**src/rtl/cpu_pkg.sv**
```systemverilog
`default_nettype none
// ============================================================================
//  Module      : cpu_pkg
//  Description : Shared opcodes, ALU function codes, sequencer state encoding
//                and small decode helpers for the 18-bit processor.
//  Revision    : 1.0 - initial release
// ============================================================================
package cpu_pkg;

    // Instruction word width
    localparam int IW = 18;

    // Opcodes, IR[17:14]
    localparam logic [3:0] OP_ADD  = 4'h0;
    localparam logic [3:0] OP_ADDI = 4'h1;
    localparam logic [3:0] OP_AND  = 4'h2;
    localparam logic [3:0] OP_ANDI = 4'h3;
    localparam logic [3:0] OP_NAND = 4'h4;
    localparam logic [3:0] OP_NOR  = 4'h5;
    localparam logic [3:0] OP_LD   = 4'h6;
    localparam logic [3:0] OP_ST   = 4'h7;
    localparam logic [3:0] OP_JUMP = 4'h8;
    localparam logic [3:0] OP_BEQ  = 4'h9;
    localparam logic [3:0] OP_BNE  = 4'hA;
    localparam logic [3:0] OP_BLT  = 4'hB;
    localparam logic [3:0] OP_BGE  = 4'hC;
    localparam logic [3:0] OP_HALT = 4'hD;

    // ALU function codes
    localparam logic [2:0] ALU_ADD  = 3'b000;
    localparam logic [2:0] ALU_AND  = 3'b001;
    localparam logic [2:0] ALU_NAND = 3'b010;
    localparam logic [2:0] ALU_NOR  = 3'b011;

    // Sequencer states
    typedef enum logic [2:0] {
        S_IDLE   = 3'd0,
        S_FETCH  = 3'd1,
        S_DECODE = 3'd2,
        S_EXEC   = 3'd3,
        S_MEM    = 3'd4,
        S_HALT   = 3'd5
    } state_t;

    // ALU function for an opcode; loads/stores use ADD for address forming
    function automatic logic [2:0] alu_op_of(input logic [3:0] opcode);
        case (opcode)
            OP_AND, OP_ANDI: alu_op_of = ALU_AND;
            OP_NAND:         alu_op_of = ALU_NAND;
            OP_NOR:          alu_op_of = ALU_NOR;
            default:         alu_op_of = ALU_ADD;
        endcase
    endfunction

    // Immediate second operand for the I-form ALU instructions
    function automatic logic uses_imm(input logic [3:0] opcode);
        uses_imm = (opcode == OP_ADDI) || (opcode == OP_ANDI);
    endfunction

endpackage
`default_nettype wire

```
**src/rtl/branch_cond.sv**
```systemverilog
`default_nettype none
// ============================================================================
//  Module      : branch_cond
//  Description : Combinational branch-taken evaluation from opcode and the
//                registered ALU zero/negative flags.
//  Revision    : 1.0 - initial release
// ============================================================================
module branch_cond
    import cpu_pkg::*;
#(
    parameter int OPW = 4
) (
    input  logic [OPW-1:0] i_opcode,
    input  logic           i_flag_z,
    input  logic           i_flag_n,
    output logic           o_taken
);

    // Non-branch opcodes report not-taken
    always_comb begin
        o_taken = 1'b0;
        case (i_opcode)
            OP_BEQ:  o_taken = i_flag_z;
            OP_BNE:  o_taken = !i_flag_z;
            OP_BLT:  o_taken = i_flag_n;
            OP_BGE:  o_taken = !i_flag_n;
            default: o_taken = 1'b0;
        endcase
    end

endmodule
`default_nettype wire

```
**src/rtl/cpu_sequencer.sv**
```systemverilog
`default_nettype none
// ============================================================================
//  Module      : cpu_sequencer
//  Description : Multi-cycle FETCH/DECODE/EXEC/MEM control FSM. Owns the
//                instruction register and drives the program-counter controls.
//  Revision    : 1.0 - initial release
// ============================================================================
module cpu_sequencer
    import cpu_pkg::*;
#(
    parameter int OPW = 4,
    parameter int AW  = 10
) (
    input  logic          clk,
    input  logic          rst,
    input  logic          start,
    input  logic [IW-1:0] instr_in,
    output logic          imem_req,
    input  logic          imem_ack,
    output logic          dmem_req,
    output logic          dmem_we,
    input  logic          dmem_ack,
    input  logic          flag_z,
    input  logic          flag_n,
    output logic          pc_enable,
    output logic          pc_next,
    output logic          pc_is_jump,
    output logic [AW-1:0] pc_offset,
    output logic [IW-1:0] ir,
    output logic          reg_we,
    output logic          alu_src_imm,
    output logic          mem_to_reg,
    output logic [2:0]    alu_op,
    output logic          halted,
    output logic          illegal
);

    state_t          r_state;
    logic [IW-1:0]   r_ir;
    logic            r_imem_req;
    logic            r_dmem_req;
    logic            r_dmem_we;
    logic [2:0]      r_alu_op;
    logic            r_alu_src_imm;
    logic            r_mem_to_reg;
    logic            r_halted;

    logic [OPW-1:0]  w_opcode;
    logic            w_taken;
    logic            w_reg_we;
    logic            w_advance;
    logic            w_jump;
    logic            w_illegal;

    assign w_opcode = r_ir[IW-1 -: OPW];

    branch_cond #(
        .OPW      (OPW)
    ) u_branch_cond (
        .i_opcode (w_opcode),
        .i_flag_z (flag_z),
        .i_flag_n (flag_n),
        .o_taken  (w_taken)
    );

    // Main sequencer: state, IR, handshake requests and decoded datapath controls
    always_ff @(posedge clk or posedge rst) begin
        if (rst) begin
            r_state       <= S_IDLE;
            r_ir          <= '0;
            r_imem_req    <= 1'b0;
            r_dmem_req    <= 1'b0;
            r_dmem_we     <= 1'b0;
            r_alu_op      <= ALU_ADD;
            r_alu_src_imm <= 1'b0;
            r_mem_to_reg  <= 1'b0;
            r_halted      <= 1'b0;
        end else begin
            case (r_state)
                S_IDLE: begin
                    if (start) begin
                        r_state    <= S_FETCH;
                        r_imem_req <= 1'b1;
                    end
                end
                S_FETCH: begin
                    // Request is already high on entry; it stays put until ack
                    if (imem_ack) begin
                        r_ir       <= instr_in;
                        r_imem_req <= 1'b0;
                        r_state    <= S_DECODE;
                    end
                end
                S_DECODE: begin
                    r_alu_op      <= alu_op_of(w_opcode);
                    r_alu_src_imm <= uses_imm(w_opcode);
                    r_mem_to_reg  <= (w_opcode == OP_LD);
                    r_state       <= S_EXEC;
                end
                S_EXEC: begin
                    if (w_opcode == OP_LD || w_opcode == OP_ST) begin
                        r_state    <= S_MEM;
                        r_dmem_req <= 1'b1;
                        r_dmem_we  <= (w_opcode == OP_ST);
                    end else if (w_opcode == OP_HALT) begin
                        r_state  <= S_HALT;
                        r_halted <= 1'b1;
                    end else begin
                        r_state    <= S_FETCH;
                        r_imem_req <= 1'b1;
                    end
                end
                S_MEM: begin
                    if (dmem_ack) begin
                        r_dmem_req <= 1'b0;
                        r_dmem_we  <= 1'b0;
                        r_imem_req <= 1'b1;
                        r_state    <= S_FETCH;
                    end
                end
                S_HALT: begin
                    r_state <= S_HALT;
                end
                default: begin
                    r_state <= S_IDLE;
                end
            endcase
        end
    end

    // Single-cycle EXEC / MEM-ack strobes, decoded from the registered state and
    // IR so that flags are sampled in EXEC and the load write-back lines up
    // with dmem_ack in the same cycle
    always_comb begin
        w_reg_we  = 1'b0;
        w_advance = 1'b0;
        w_jump    = 1'b0;
        w_illegal = 1'b0;
        if (r_state == S_EXEC) begin
            case (w_opcode)
                OP_ADD, OP_ADDI, OP_AND, OP_ANDI, OP_NAND, OP_NOR: begin
                    w_reg_we  = 1'b1;
                    w_advance = 1'b1;
                end
                OP_LD, OP_ST, OP_HALT: begin
                    w_advance = 1'b0;
                end
                OP_JUMP: begin
                    w_jump = 1'b1;
                end
                OP_BEQ, OP_BNE, OP_BLT, OP_BGE: begin
                    w_jump    = w_taken;
                    w_advance = !w_taken;
                end
                default: begin
                    w_illegal = 1'b1;
                    w_advance = 1'b1;
                end
            endcase
        end else if (r_state == S_MEM && dmem_ack) begin
            w_advance = 1'b1;
            w_reg_we  = (w_opcode == OP_LD);
        end
    end

    assign imem_req    = r_imem_req;
    assign dmem_req    = r_dmem_req;
    assign dmem_we     = r_dmem_we;
    assign pc_enable   = w_advance;
    assign pc_next     = w_advance;
    assign pc_is_jump  = w_jump;
    assign pc_offset   = r_ir[AW-1:0];
    assign ir          = r_ir;
    assign reg_we      = w_reg_we;
    assign alu_src_imm = r_alu_src_imm;
    assign mem_to_reg  = r_mem_to_reg;
    assign alu_op      = r_alu_op;
    assign halted      = r_halted;
    assign illegal     = w_illegal;

endmodule
`default_nettype wire
```
**config.mk**
```make
export PLATFORM = ihp-sg13g2
export DESIGN_NAME = cpu_sequencer
export DESIGN_NICKNAME = d
export VERILOG_FILES = /design/src/rtl/cpu_pkg.sv /design/src/rtl/branch_cond.sv /design/src/rtl/cpu_sequencer.sv
export SDC_FILE = /design/constraint.sdc
export NUM_CORES = 1
export LEC_CHECK = 0
export CAP_MARGIN = 20
export CORE_MARGIN = 30
export CORE_UTILIZATION = 30
export DETAILED_ROUTE_END_ITERATION = 10
export DONT_BUFFER_PORTS = 1
export PLACE_DENSITY = 0.46
export RECOVER_POWER = 100
export SYNTH_ARGS = -nofsm -noshare
export SYNTH_HDL_FRONTEND = slang
export SYNTH_SLANG_ARGS = --single-unit
```
**constraint.sdc**
```tcl
create_clock -name clk -period 1.63 [get_ports clk]
set_input_delay 0.163 -clock clk [delete_from_list [all_inputs] [get_ports clk]]
set_output_delay 0.163 -clock clk [all_outputs]
set_load 0.005 [all_outputs]
```
==> run metrics, run 1 <==
outcome=finished clean; Die H=151.7 um; via count of the routed design=875; DRT Pass-1 Iters=4; Netlist cell types=26; Post-CTS Setup Inserts=0; core box area=8274 um^2; VDD IR max=0.003807 V; Crit path largest cell delay=0.30 ns; Max-Slew Margin vs Limit=86.41%; P_sw=0.6697 mW; reg2reg setup slack=0.32 ns; most frequent cells after synthesis=29 x dfrbpq_1, 18 x mux2_1, 12 x buf_1; Final Max Slew Viols=0; CTS Buf Count=9; worst hold slack=0.03853 ns; ranking of synthesized cells by area=dfrbpq_1 56%, mux2_1 13%, buf_1 3.5%, nor2_1 3.2%, o21ai_1 2.5%; Layout Nets=159; max reg flops=18; DP Area=2435 um^2; Antenna diodes=0; setup slack after layout=0.3157 ns; endpoints failing setup=0; FF+latch count, synth=29; hold_sp=instr_in[15]; final setup TNS=0 ns; Flop pwr share=62.8%; cell area after layout=2575 um^2; Final Util=31.12%; Crit Path Class=reg -> reg; post-DP HPWL=4.579 mm; count of max-cap constraint violations=0; crit-path cells=nand3b_1 -> nor2_1 -> buf_1 -> mux2_2; initial antenna violation count=0; # DRC=0; logic gate share of total power=22.8%; WL/cell=41.07 um; Final period util=80.63%; Vias/cell=6.481; register area=1421 um^2; CTS tree=built; P_leak=364.2 nW; Hold Path Depth=2; Fin. Hold Viols=0; CP max-delay cell=nor2_1; drt total wl=5.544 mm; Internal=1.972 mW; die area=23,010 um^2; Clock transition at path regs=0.04 ns; initial core utilization=30.48%; delay-heaviest family, CP=simple AND/OR/NAND/NOR gates; post-CTS sizing=0; row cnt=24; syn_nets=154; Filler Cell Count=557; die width=151.7 um; Switching Share=25.35%; grt total ovfl=0; Metal4 WL=23 um; vias in the first global route=963; sequential area share after synthesis=56.33%; synthesized area per cell=19.55 um^2; first-pass GRT wire length=7.848 mm; r2r startpoint=r_state[2]; Post-Layout Cell Count=135; largest area contributor in the netlist=dfrbpq_1; Max Clk Rate=0.7609 GHz; worst path bufs/invs=1; minimum clock period=1.314 ns; insertion delay of the later-clocked pin in the worst-skew pair=0.22 ns; CP Launch Type=register; clk_skew=0.004654 ns; Layout area overhead=2.086%; Hold Crit Class=in -> reg; mapped cell area=2522 um^2; area of the multi-input gates=898.1 um^2; RSZ-0062 raised after global routing=false; prevailing post-synth register cell=dfrbpq_1; Worst R2R Path Depth=4; post-synth top area share=56.33%; DP Cell Count=123; max-fanout violation count=0; H-Tree Depth=3; pin count of the biggest net entering global routing=9; Hold Path End=ir[15]; Total GRT Usage=3.420%; Design Power=2.642 mW; dpl ws=0.4415 ns; share of cells above drive strength 1=8.889%; Antenna Nets Post-Route=0; Worst-Margin Slew=0.3408 ns; Max clock buf depth=2; CTS root buffer=buf_4; Boundary Pins=67; Cells after Synth=129; Crit. End Element=register; Well Taps=0; Arrival @ worst endpoint=1.42 ns; number of warnings issued by yosys=1; Port Buffers=0; GP Congestion=0.5400; Metal2 wire length=2.503 mm; Critical Path RT=1.74 ns; Clk pwr share=14.4%; largest fanout on the critical path=8; WL Metal3=3.017 mm; initial drt markers=17; Pwr Density=1026 nW/um^2; Sink Count=29; Crit Reg-Reg Endpoint=ir[6]; hold-fix buffers at CTS=0; most frequent cell after synthesis=dfrbpq_1
==> worst max path at each step <==
stage	start	to	slack [ns]	cells after the start
2_1_floorplan	r_state[1]	pc_next	0.67	6
3_3_place_gp	r_state[2]	ir[6]	0.48	4
3_5_place_dp	r_state[2]	ir[6]	0.44	4
4_1_cts	ir[17]	pc_next	0.30	5
5_1_grt	r_state[2]	ir[6]	0.19	4
6_report	r_state[2]	ir[6]	0.32	4
==> worst reg2reg max path: cells and delay by family, from the launching register on <==
kind | cells | stage delay [ns]
mux | 1 | 0.23
buf+inv | 1 | 0.29
simple gates | 2 | 0.45
flops | 1 | 0.23
==> placed cells by master, fill, tap and decap left out, drive strengths merged, types with 2 or more instances in the layout <==
cell | synthesis | final
mux2 | 21 | 21
inv | 4 | 7
nand2b | 4 | 4
nor2b | 6 | 6
o21ai | 7 | 7
nand3 | 2 | 2
a21oi | 4 | 4
buf | 17 | 20
a22oi | 4 | 4
a21o | 2 | 2
nand2 | 6 | 6
nor2 | 12 | 12
dfrbpq | 29 | 29
nand3b | 2 | 2
and2 | 4 | 4
==> kinds of logic (layout without fill, tap and decap cells) <==
| family | count (synthesis) | after routing | synth area share [%] |
|---|---|---|---|
| flops | 29 | 29 | 56.33 |
| simple gates | 40 | 40 | 13.89 |
| mux | 21 | 21 | 15.32 |
| other cells | 1 | 1 | 0.2878 |
| compound gates | 17 | 17 | 6.685 |
| buf+inv | 21 | 27 | 7.482 |
==> per-layer routing <==
layer / global-route usage, % / part of all wire [%]
Metal5: 0 / 0
Metal4: 0.01936 / 0.41
Metal3: 6.724 / 54
Metal2: 6.912 / 45
==> power by group through the flow <==
stage               combinational, mW  clock [mW]  sequential [mW]
floorplan                       0.617           0             1.57
global placement                0.602           0             1.69
detailed placement              0.619           0             1.70
CTS                             0.618       0.396             1.69
global route                    0.668       0.431             1.72
finish                          0.601       0.381             1.66
==> cell type report <==
type / instances / share of cell area, %
Clock buffer: 9 / 5.074
Clock inverter: 3 / 0.6343
Inverter: 4 / 0.8457
Multi-Input combinational cell: 78 / 34.88
Sequential cell: 29 / 55.18
Tie cell: 1 / 0.2819
Timing Repair Buffer: 11 / 3.101
Power figures use the tool's default switching activity.
==> run 2, diff against run 1 <==
--- a/config.mk
+++ b/config.mk
@@ -5,12 +5,13 @@
 export SDC_FILE = /design/constraint.sdc
 export NUM_CORES = 1
 export LEC_CHECK = 0
+export ABC_AREA = 1
 export CAP_MARGIN = 20
 export CORE_MARGIN = 30
 export CORE_UTILIZATION = 30
 export DETAILED_ROUTE_END_ITERATION = 10
 export DONT_BUFFER_PORTS = 1
-export PLACE_DENSITY = 0.46
+export PLACE_DENSITY = 0.47
 export RECOVER_POWER = 100
 export SYNTH_ARGS = -nofsm -noshare
 export SYNTH_HDL_FRONTEND = slang
==> constraint.sdc (replaced) <==
create_clock -name clk -period 1.2 [get_ports clk]
set_input_delay 0.12 -clock clk [delete_from_list [all_inputs] [get_ports clk]]
set_output_delay 0.12 -clock clk [all_outputs]
set_load 0.005 [all_outputs]
==> run metrics, run 2 <==
prevailing post-synth register cell=dfrbpq_1 (unchanged); initial drt markers=24 (was 17); Stages on worst setup path=5 (was 4); vias in the first global route=1,013 (was 963); cell area after layout=2780 um^2 (was 2575 um^2); Layout Nets=187 (was 159); # DRC=0 (unchanged); die area=23,190 um^2 (was 23,010 um^2); final setup TNS=0 ns (unchanged); Vias/cell=5.920 (was 6.481); Port Buffers=0 (unchanged); initial antenna violation count=0 (unchanged); GP Congestion=0.5311 (was 0.5400); crit-path cells=inv_2 -> nor3_1 -> nand2_2 -> buf_2 -> mux2_1 (was nand3b_1 -> nor2_1 -> buf_1 -> mux2_2); CTS tree=built (unchanged); Hold Crit Class=in -> reg (unchanged); Worst R2R Path Depth=5 (was 4); Pwr Density=1321 nW/um^2 (was 1026 nW/um^2); core box area=8317 um^2 (was 8274 um^2); post-synth top area share=55.61% (was 56.33%); Antenna diodes=0 (unchanged); share of cells above drive strength 1=14.72% (was 8.889%); most frequent cells after synthesis=29 x dfrbpq_1, 15 x mux2_1, 15 x nand2_1 (was 29 x dfrbpq_1, 18 x mux2_1, 12 x buf_1); Fin. Hold Viols=0 (unchanged); pin count of the biggest net entering global routing=9 (unchanged); DP Area=2489 um^2 (was 2435 um^2); r2r startpoint=r_state[0] (was r_state[2]); Final period util=92.00% (was 80.63%); Cells after Synth=146 (was 129); Crit Path Class=reg -> reg (unchanged); Filler Cell Count=561 (was 557); Worst-Margin Slew=0.3039 ns (was 0.3408 ns); largest area contributor in the netlist=dfrbpq_1 (unchanged); CP Launch Type=register (unchanged); minimum clock period=1.104 ns (was 1.314 ns); Design Power=3.672 mW (was 2.642 mW); syn_nets=171 (was 154); Crit. End Element=register (unchanged); Hold Path Depth=2 (unchanged); die width=152.3 um (was 151.7 um); most frequent cell after synthesis=dfrbpq_1 (unchanged); Arrival @ worst endpoint=1.21 ns (was 1.42 ns); worst path bufs/invs=2 (was 1); grt total ovfl=0 (unchanged); post-DP HPWL=4.718 mm (was 4.579 mm); Layout area overhead=8.807% (was 2.086%); P_leak=354.9 nW (was 364.2 nW); setup slack after layout=0.09595 ns (was 0.3157 ns); clk_skew=0.003363 ns (was 0.004654 ns); sequential area share after synthesis=55.61% (was 56.33%); Well Taps=0 (unchanged); DRT Pass-1 Iters=4 (unchanged); hold_sp=instr_in[14] (was instr_in[15]); ranking of synthesized cells by area=dfrbpq_1 56%, mux2_1 11%, nand2_1 4.3%, nand3_1 3.6%, buf_1 3.4% (was dfrbpq_1 56%, mux2_1 13%, buf_1 3.5%, nor2_1 3.2%, o21ai_1 2.5%); Max Clk Rate=0.9058 GHz (was 0.7609 GHz); H-Tree Depth=3 (unchanged); CP max-delay cell=dfrbpq_1 (was nor2_1); RSZ-0062 raised after global routing=false (unchanged); delay-heaviest family, CP=simple AND/OR/NAND/NOR gates (unchanged); insertion delay of the later-clocked pin in the worst-skew pair=0.22 ns (about the same); outcome=finished clean (unchanged); Total GRT Usage=3.418% (was 3.420%); max-fanout violation count=0 (unchanged); CTS root buffer=buf_4 (unchanged); via count of the routed design=965 (was 875); drt total wl=5.663 mm (was 5.544 mm); FF+latch count, synth=29 (unchanged); WL/cell=34.74 um (was 41.07 um); endpoints failing setup=0 (unchanged); worst hold slack=0.01907 ns (was 0.03853 ns); count of max-cap constraint violations=0 (unchanged); most frequent cells in the layout=26 x dfrbpq_1, 15 x mux2_1, 15 x inv_1, 15 x nand2_1, 14 x nor2_1 (was 29 x dfrbpq_1, 18 x mux2_1, 12 x nor2_1, 11 x buf_1, 9 x buf_4); synthesized area per cell=17.50 um^2 (was 19.55 um^2); Crit path largest cell delay=0.23 ns (was 0.30 ns); Sink Count=29 (unchanged); max reg flops=18 (unchanged); Max clock buf depth=2 (unchanged); CTS Buf Count=9 (unchanged); dpl ws=0.1676 ns (was 0.4415 ns); mapped cell area=2555 um^2 (was 2522 um^2); Critical Path RT=1.30 ns (was 1.74 ns); commonest non-fill, non-tap cell in the layout=dfrbpq_1 (unchanged); Final Max Slew Viols=0 (unchanged); Antenna Nets Post-Route=0 (unchanged); launch point of the worst path=r_state[0] (was r_state[2]); Die H=152.3 um (was 151.7 um); Boundary Pins=67 (unchanged); VDD IR max=0.005653 V (was 0.003807 V); row cnt=24 (unchanged); Max-Slew Margin vs Limit=87.88% (was 86.41%); first-pass GRT wire length=7.948 mm (was 7.848 mm); Clock transition at path regs=0.04 ns (about the same); Netlist cell types=25 (was 26); initial core utilization=30.72% (was 30.48%); number of warnings issued by yosys=1 (unchanged); reg2reg setup slack=0.1 ns (was 0.32 ns); largest fanout on the critical path=8 (unchanged)
run 2: cell types whose count changed in the layout (fill, tap and decap cells not counted), sizes merged, moves of 2 or more:
cell         before  now
nor2b             6    2
nand3             2   10
nand2b            4    1
and2              4    0
mux2             21   15
o21ai             7    5
nor2             12   14
a22oi             4    1
nand2             6   19
dlygate4sd3       0    8
a21oi             4    9
inv               7   19
nor3              1    4
run 2: worst paths after layout:
path                               endpoint
worst max-delay path                 ir[13]
min in group asynchronous        r_state[0]
worst min-delay path                 ir[14]
max in group asynchronous       alu_src_imm
worst max register to register       ir[13]
worst min register to register  alu_src_imm
run 2: worst reg2reg max path, stage delays in order, from the launching register on:
cell and delay [ns]:
dfrbpq_1 0.23, inv_2 0.05, nor3_1 0.18, nand2_2 0.20
buf_2 0.18, mux2_1 0.15
run 2: kinds of logic (layout without fill, tap and decap cells):
group / count (synthesis) / count (layout) / synth area share, %
other: 1 / 1 / 0.2841
AO/OA/AOI/OAI: 16 / 16 / 5.893
buffers and inverters: 31 / 48 / 9.233
multiplexers: 15 / 15 / 10.65
flip-flops: 29 / 29 / 55.61
AND/OR/NAND/NOR: 54 / 54 / 18.32
run 2: final cells by class:
type	count	area, um^2	area share, %
Multi-Input combinational cell	85	880.0	31.66
Sequential cell	29	1426	51.31
Timing Repair Buffer	20	221.4	7.963
Inverter	16	97.98	3.525
Clock inverter	3	16.33	0.5875
Clock buffer	9	130.6	4.700
Tie cell	1	7.258	0.2611
run 2: power breakdown:
group	switching (mW)	total, mW	internal (mW)
Clock	0.236	0.517	0.281
Combinational	0.432	0.869	0.437
Sequential	0.320	2.29	1.97
run 2: through the flow:
stage / std cells / util [%]
after CTS: 156 / 32.11
after floorplan: 146 / -
after detailed placement: 141 / 29.93
after global routing: 163 / 33.42
final: 163 / 33.42
after global placement: 141 / 29.93
run 2: routing by layer:
layer	GRT usage (%)	routed length, um	vias to the layer above	share of wire, %
Metal4	0	6	0	0.11
Metal5	0	0	-	0
Metal1	-	-	521	-
Metal2	7.166	2713	442	48
Metal3	6.536	2943	2	52
run 2: what timing repair did:
action | CTS | global route
gates resized for setup | 2 | 6
hold endpoints to repair | 1 | 7
hold buffers | 1 | 7
endpoints found under the setup margin | 2 | 3
setup buffers | 2 | 0
pin swaps | 0 | 1
==> run 3, diff against run 2 <==
--- a/config.mk
+++ b/config.mk
@@ -7,7 +7,7 @@
 export LEC_CHECK = 0
 export ABC_AREA = 1
 export CAP_MARGIN = 20
-export CORE_MARGIN = 30
+export CORE_MARGIN = 18
 export CORE_UTILIZATION = 30
 export DETAILED_ROUTE_END_ITERATION = 10
 export DONT_BUFFER_PORTS = 1
==> constraint.sdc (replaced) <==
create_clock -name clk -period 1.2 [get_ports clk]
set_input_delay 0.06 -clock clk [delete_from_list [all_inputs] [get_ports clk]]
set_output_delay 0.06 -clock clk [all_outputs]
set_load 0.005 [all_outputs]
==> run metrics, run 3 (synthesis gave the netlist of run 2 again) <==
outcome=finished clean (unchanged); dpl ws=0.1925 ns (was 0.1676 ns); Fin. Hold Viols=0 (unchanged); Filler Cell Count=539 (was 561); Max clock buf depth=2 (unchanged); CTS tree=built (unchanged); via count of the routed design=1,031 (was 965); insertion delay of the later-clocked pin in the worst-skew pair=0.22 ns (about the same); Crit Reg-Reg Endpoint=ir[10] (was ir[13]); # DRC=0 (unchanged); worst hold slack=0.01656 ns (was 0.01907 ns); CP Launch Type=register (unchanged); die width=128.3 um (was 152.3 um); core box area=8317 um^2 (unchanged); Die H=128.3 um (was 152.3 um); initial drt markers=38 (was 24); Crit. End Element=output port (was register); Pwr Density=1240 nW/um^2 (was 1321 nW/um^2); row cnt=24 (unchanged); WL/cell=29.98 um (was 34.74 um); Crit path largest cell delay=0.23 ns (about the same); launch point of the worst path=ir[17] (was r_state[0]); Critical Path RT=1.14 ns (was 1.30 ns); CP Capture Point=pc_enable (was ir[13]); Antenna Nets Post-Route=0 (unchanged); Boundary Pins=67 (unchanged); max-fanout violation count=0 (unchanged); Hold Crit Class=in -> reg (unchanged); drt total wl=5.187 mm (was 5.663 mm); Port Buffers=0 (unchanged); Post-Layout Cell Count=173 (was 163); post-DP HPWL=4.116 mm (was 4.718 mm); initial antenna violation count=0 (unchanged); most frequent cells in the layout=28 x dfrbpq_1, 20 x dlygate4sd3_1, 16 x inv_1, 15 x mux2_1, 15 x nand2_1 (was 26 x dfrbpq_1, 15 x mux2_1, 15 x inv_1, 15 x nand2_1, 14 x nor2_1); first-pass GRT wire length=7.581 mm (was 7.948 mm); initial core utilization=30.72% (unchanged); VDD IR max=0.008913 V (was 0.005653 V); Design Power=3.665 mW (was 3.672 mW); vias in the first global route=1,078 (was 1,013); die area=16,460 um^2 (was 23,190 um^2); RSZ-0062 raised after global routing=false (unchanged); share of cells above drive strength 1=10.98% (was 14.72%); GP Congestion=0.5539 (was 0.5311); Clock transition at path regs=0.04 ns (about the same); Vias/cell=5.960 (was 5.920); Antenna diodes=0 (unchanged); CTS Buf Count=9 (unchanged); Final Util=35.54% (was 33.42%); reg2reg setup slack=0.16 ns (was 0.1 ns); DP Area=2484 um^2 (was 2489 um^2); Total GRT Usage=4.638% (was 3.418%); Well Taps=0 (unchanged); minimum clock period=1.043 ns (was 1.104 ns); DRT Pass-1 Iters=4 (unchanged); Final Max Slew Viols=0 (unchanged); Max Clk Rate=0.9585 GHz (was 0.9058 GHz); commonest non-fill, non-tap cell in the layout=dfrbpq_1 (unchanged); cell area after layout=2956 um^2 (was 2780 um^2); Worst R2R Path Depth=5 (unchanged); r2r startpoint=r_state[0] (unchanged); Sink Count=29 (unchanged); Layout area overhead=15.70% (was 8.807%); pin count of the biggest net entering global routing=9 (unchanged); crit-path cells=inv_2 -> nand3_1 -> nor2b_1 -> nand4_1 -> nand2_1 (was inv_2 -> nor3_1 -> nand2_2 -> buf_2 -> mux2_1); final setup TNS=0 ns (unchanged); register area=1422 um^2 (was 1426 um^2); clk_skew=0.003224 ns (was 0.003363 ns); CTS root buffer=buf_4 (unchanged); Worst-Margin Slew=0.2898 ns (was 0.3039 ns); grt total ovfl=0 (unchanged); Arrival @ worst endpoint=0.98 ns (was 1.21 ns); Layout Nets=197 (was 187); largest fanout on the critical path=6 (was 8); count of max-cap constraint violations=0 (unchanged); Final period util=86.94% (was 92.00%); area of the multi-input gates=883.6 um^2 (was 880.0 um^2); Max-Slew Margin vs Limit=88.44% (was 87.88%); endpoints failing setup=0 (unchanged); max reg flops=18 (unchanged); CP max-delay cell=dfrbpq_2 (was dfrbpq_1); DP Cell Count=140 (was 141); Crit Path Class=reg -> out (was reg -> reg); P_leak=350.0 nW (was 354.9 nW); setup slack after layout=0.1567 ns (was 0.09595 ns); H-Tree Depth=3 (unchanged)
[run 3: cell count changes in the layout (fill, tap and decap cells not counted), sizes merged]
| cell | previous run | this run |
|---|---|---|
| dlygate4sd3 | 8 | 20 |
| buf | 21 | 19 |
[run 3: worst min-delay path by stage]
stage,start,endpoint,cells past startpoint
3_3_place_gp,instr_in[16],ir[16],2
6_report,imem_ack,ir[14],2
2_1_floorplan,instr_in[14],ir[14],2
3_5_place_dp,instr_in[16],ir[16],2
4_1_cts,imem_ack,ir[14],2
5_1_grt,imem_ack,ir[14],2
[run 3: critical path, delay by kind of cell, from the launching register on]
family        cells  cell delay (ns)
flops             1             0.23
buf+inv           1             0.07
simple gates      4             0.48
[run 3: cell type report]
type,instances,share of cell area [%]
Inverter,16,3.254
Tie cell,1,0.2455
Sequential cell,29,48.13
Timing Repair Buffer,30,13.51
Clock inverter,3,0.5525
Clock buffer,9,4.420
Multi-Input combinational cell,85,29.90
[run 3: timing repair]
action | 4_1_cts | 5_1_grt
cloned | 0 | 0
setup buffers | 1 | 0
hold buffers | 20 | 0
gates resized for setup | 1 | 2
hold endpoints to repair | 20 | 0
setup endpoints to repair | 2 | 2
[run 3: where the power goes]
part	switching [mW]	internal, mW
clock network	0.234	0.281
logic	0.428	0.445
registers	0.318	1.96
total	0.980	2.69
[run 3: layer usage]
metal	wire, um	global-route usage, %
Metal2	2647	10.75
Metal3	2524	8.082
Metal4	15	0
Metal5	0	0
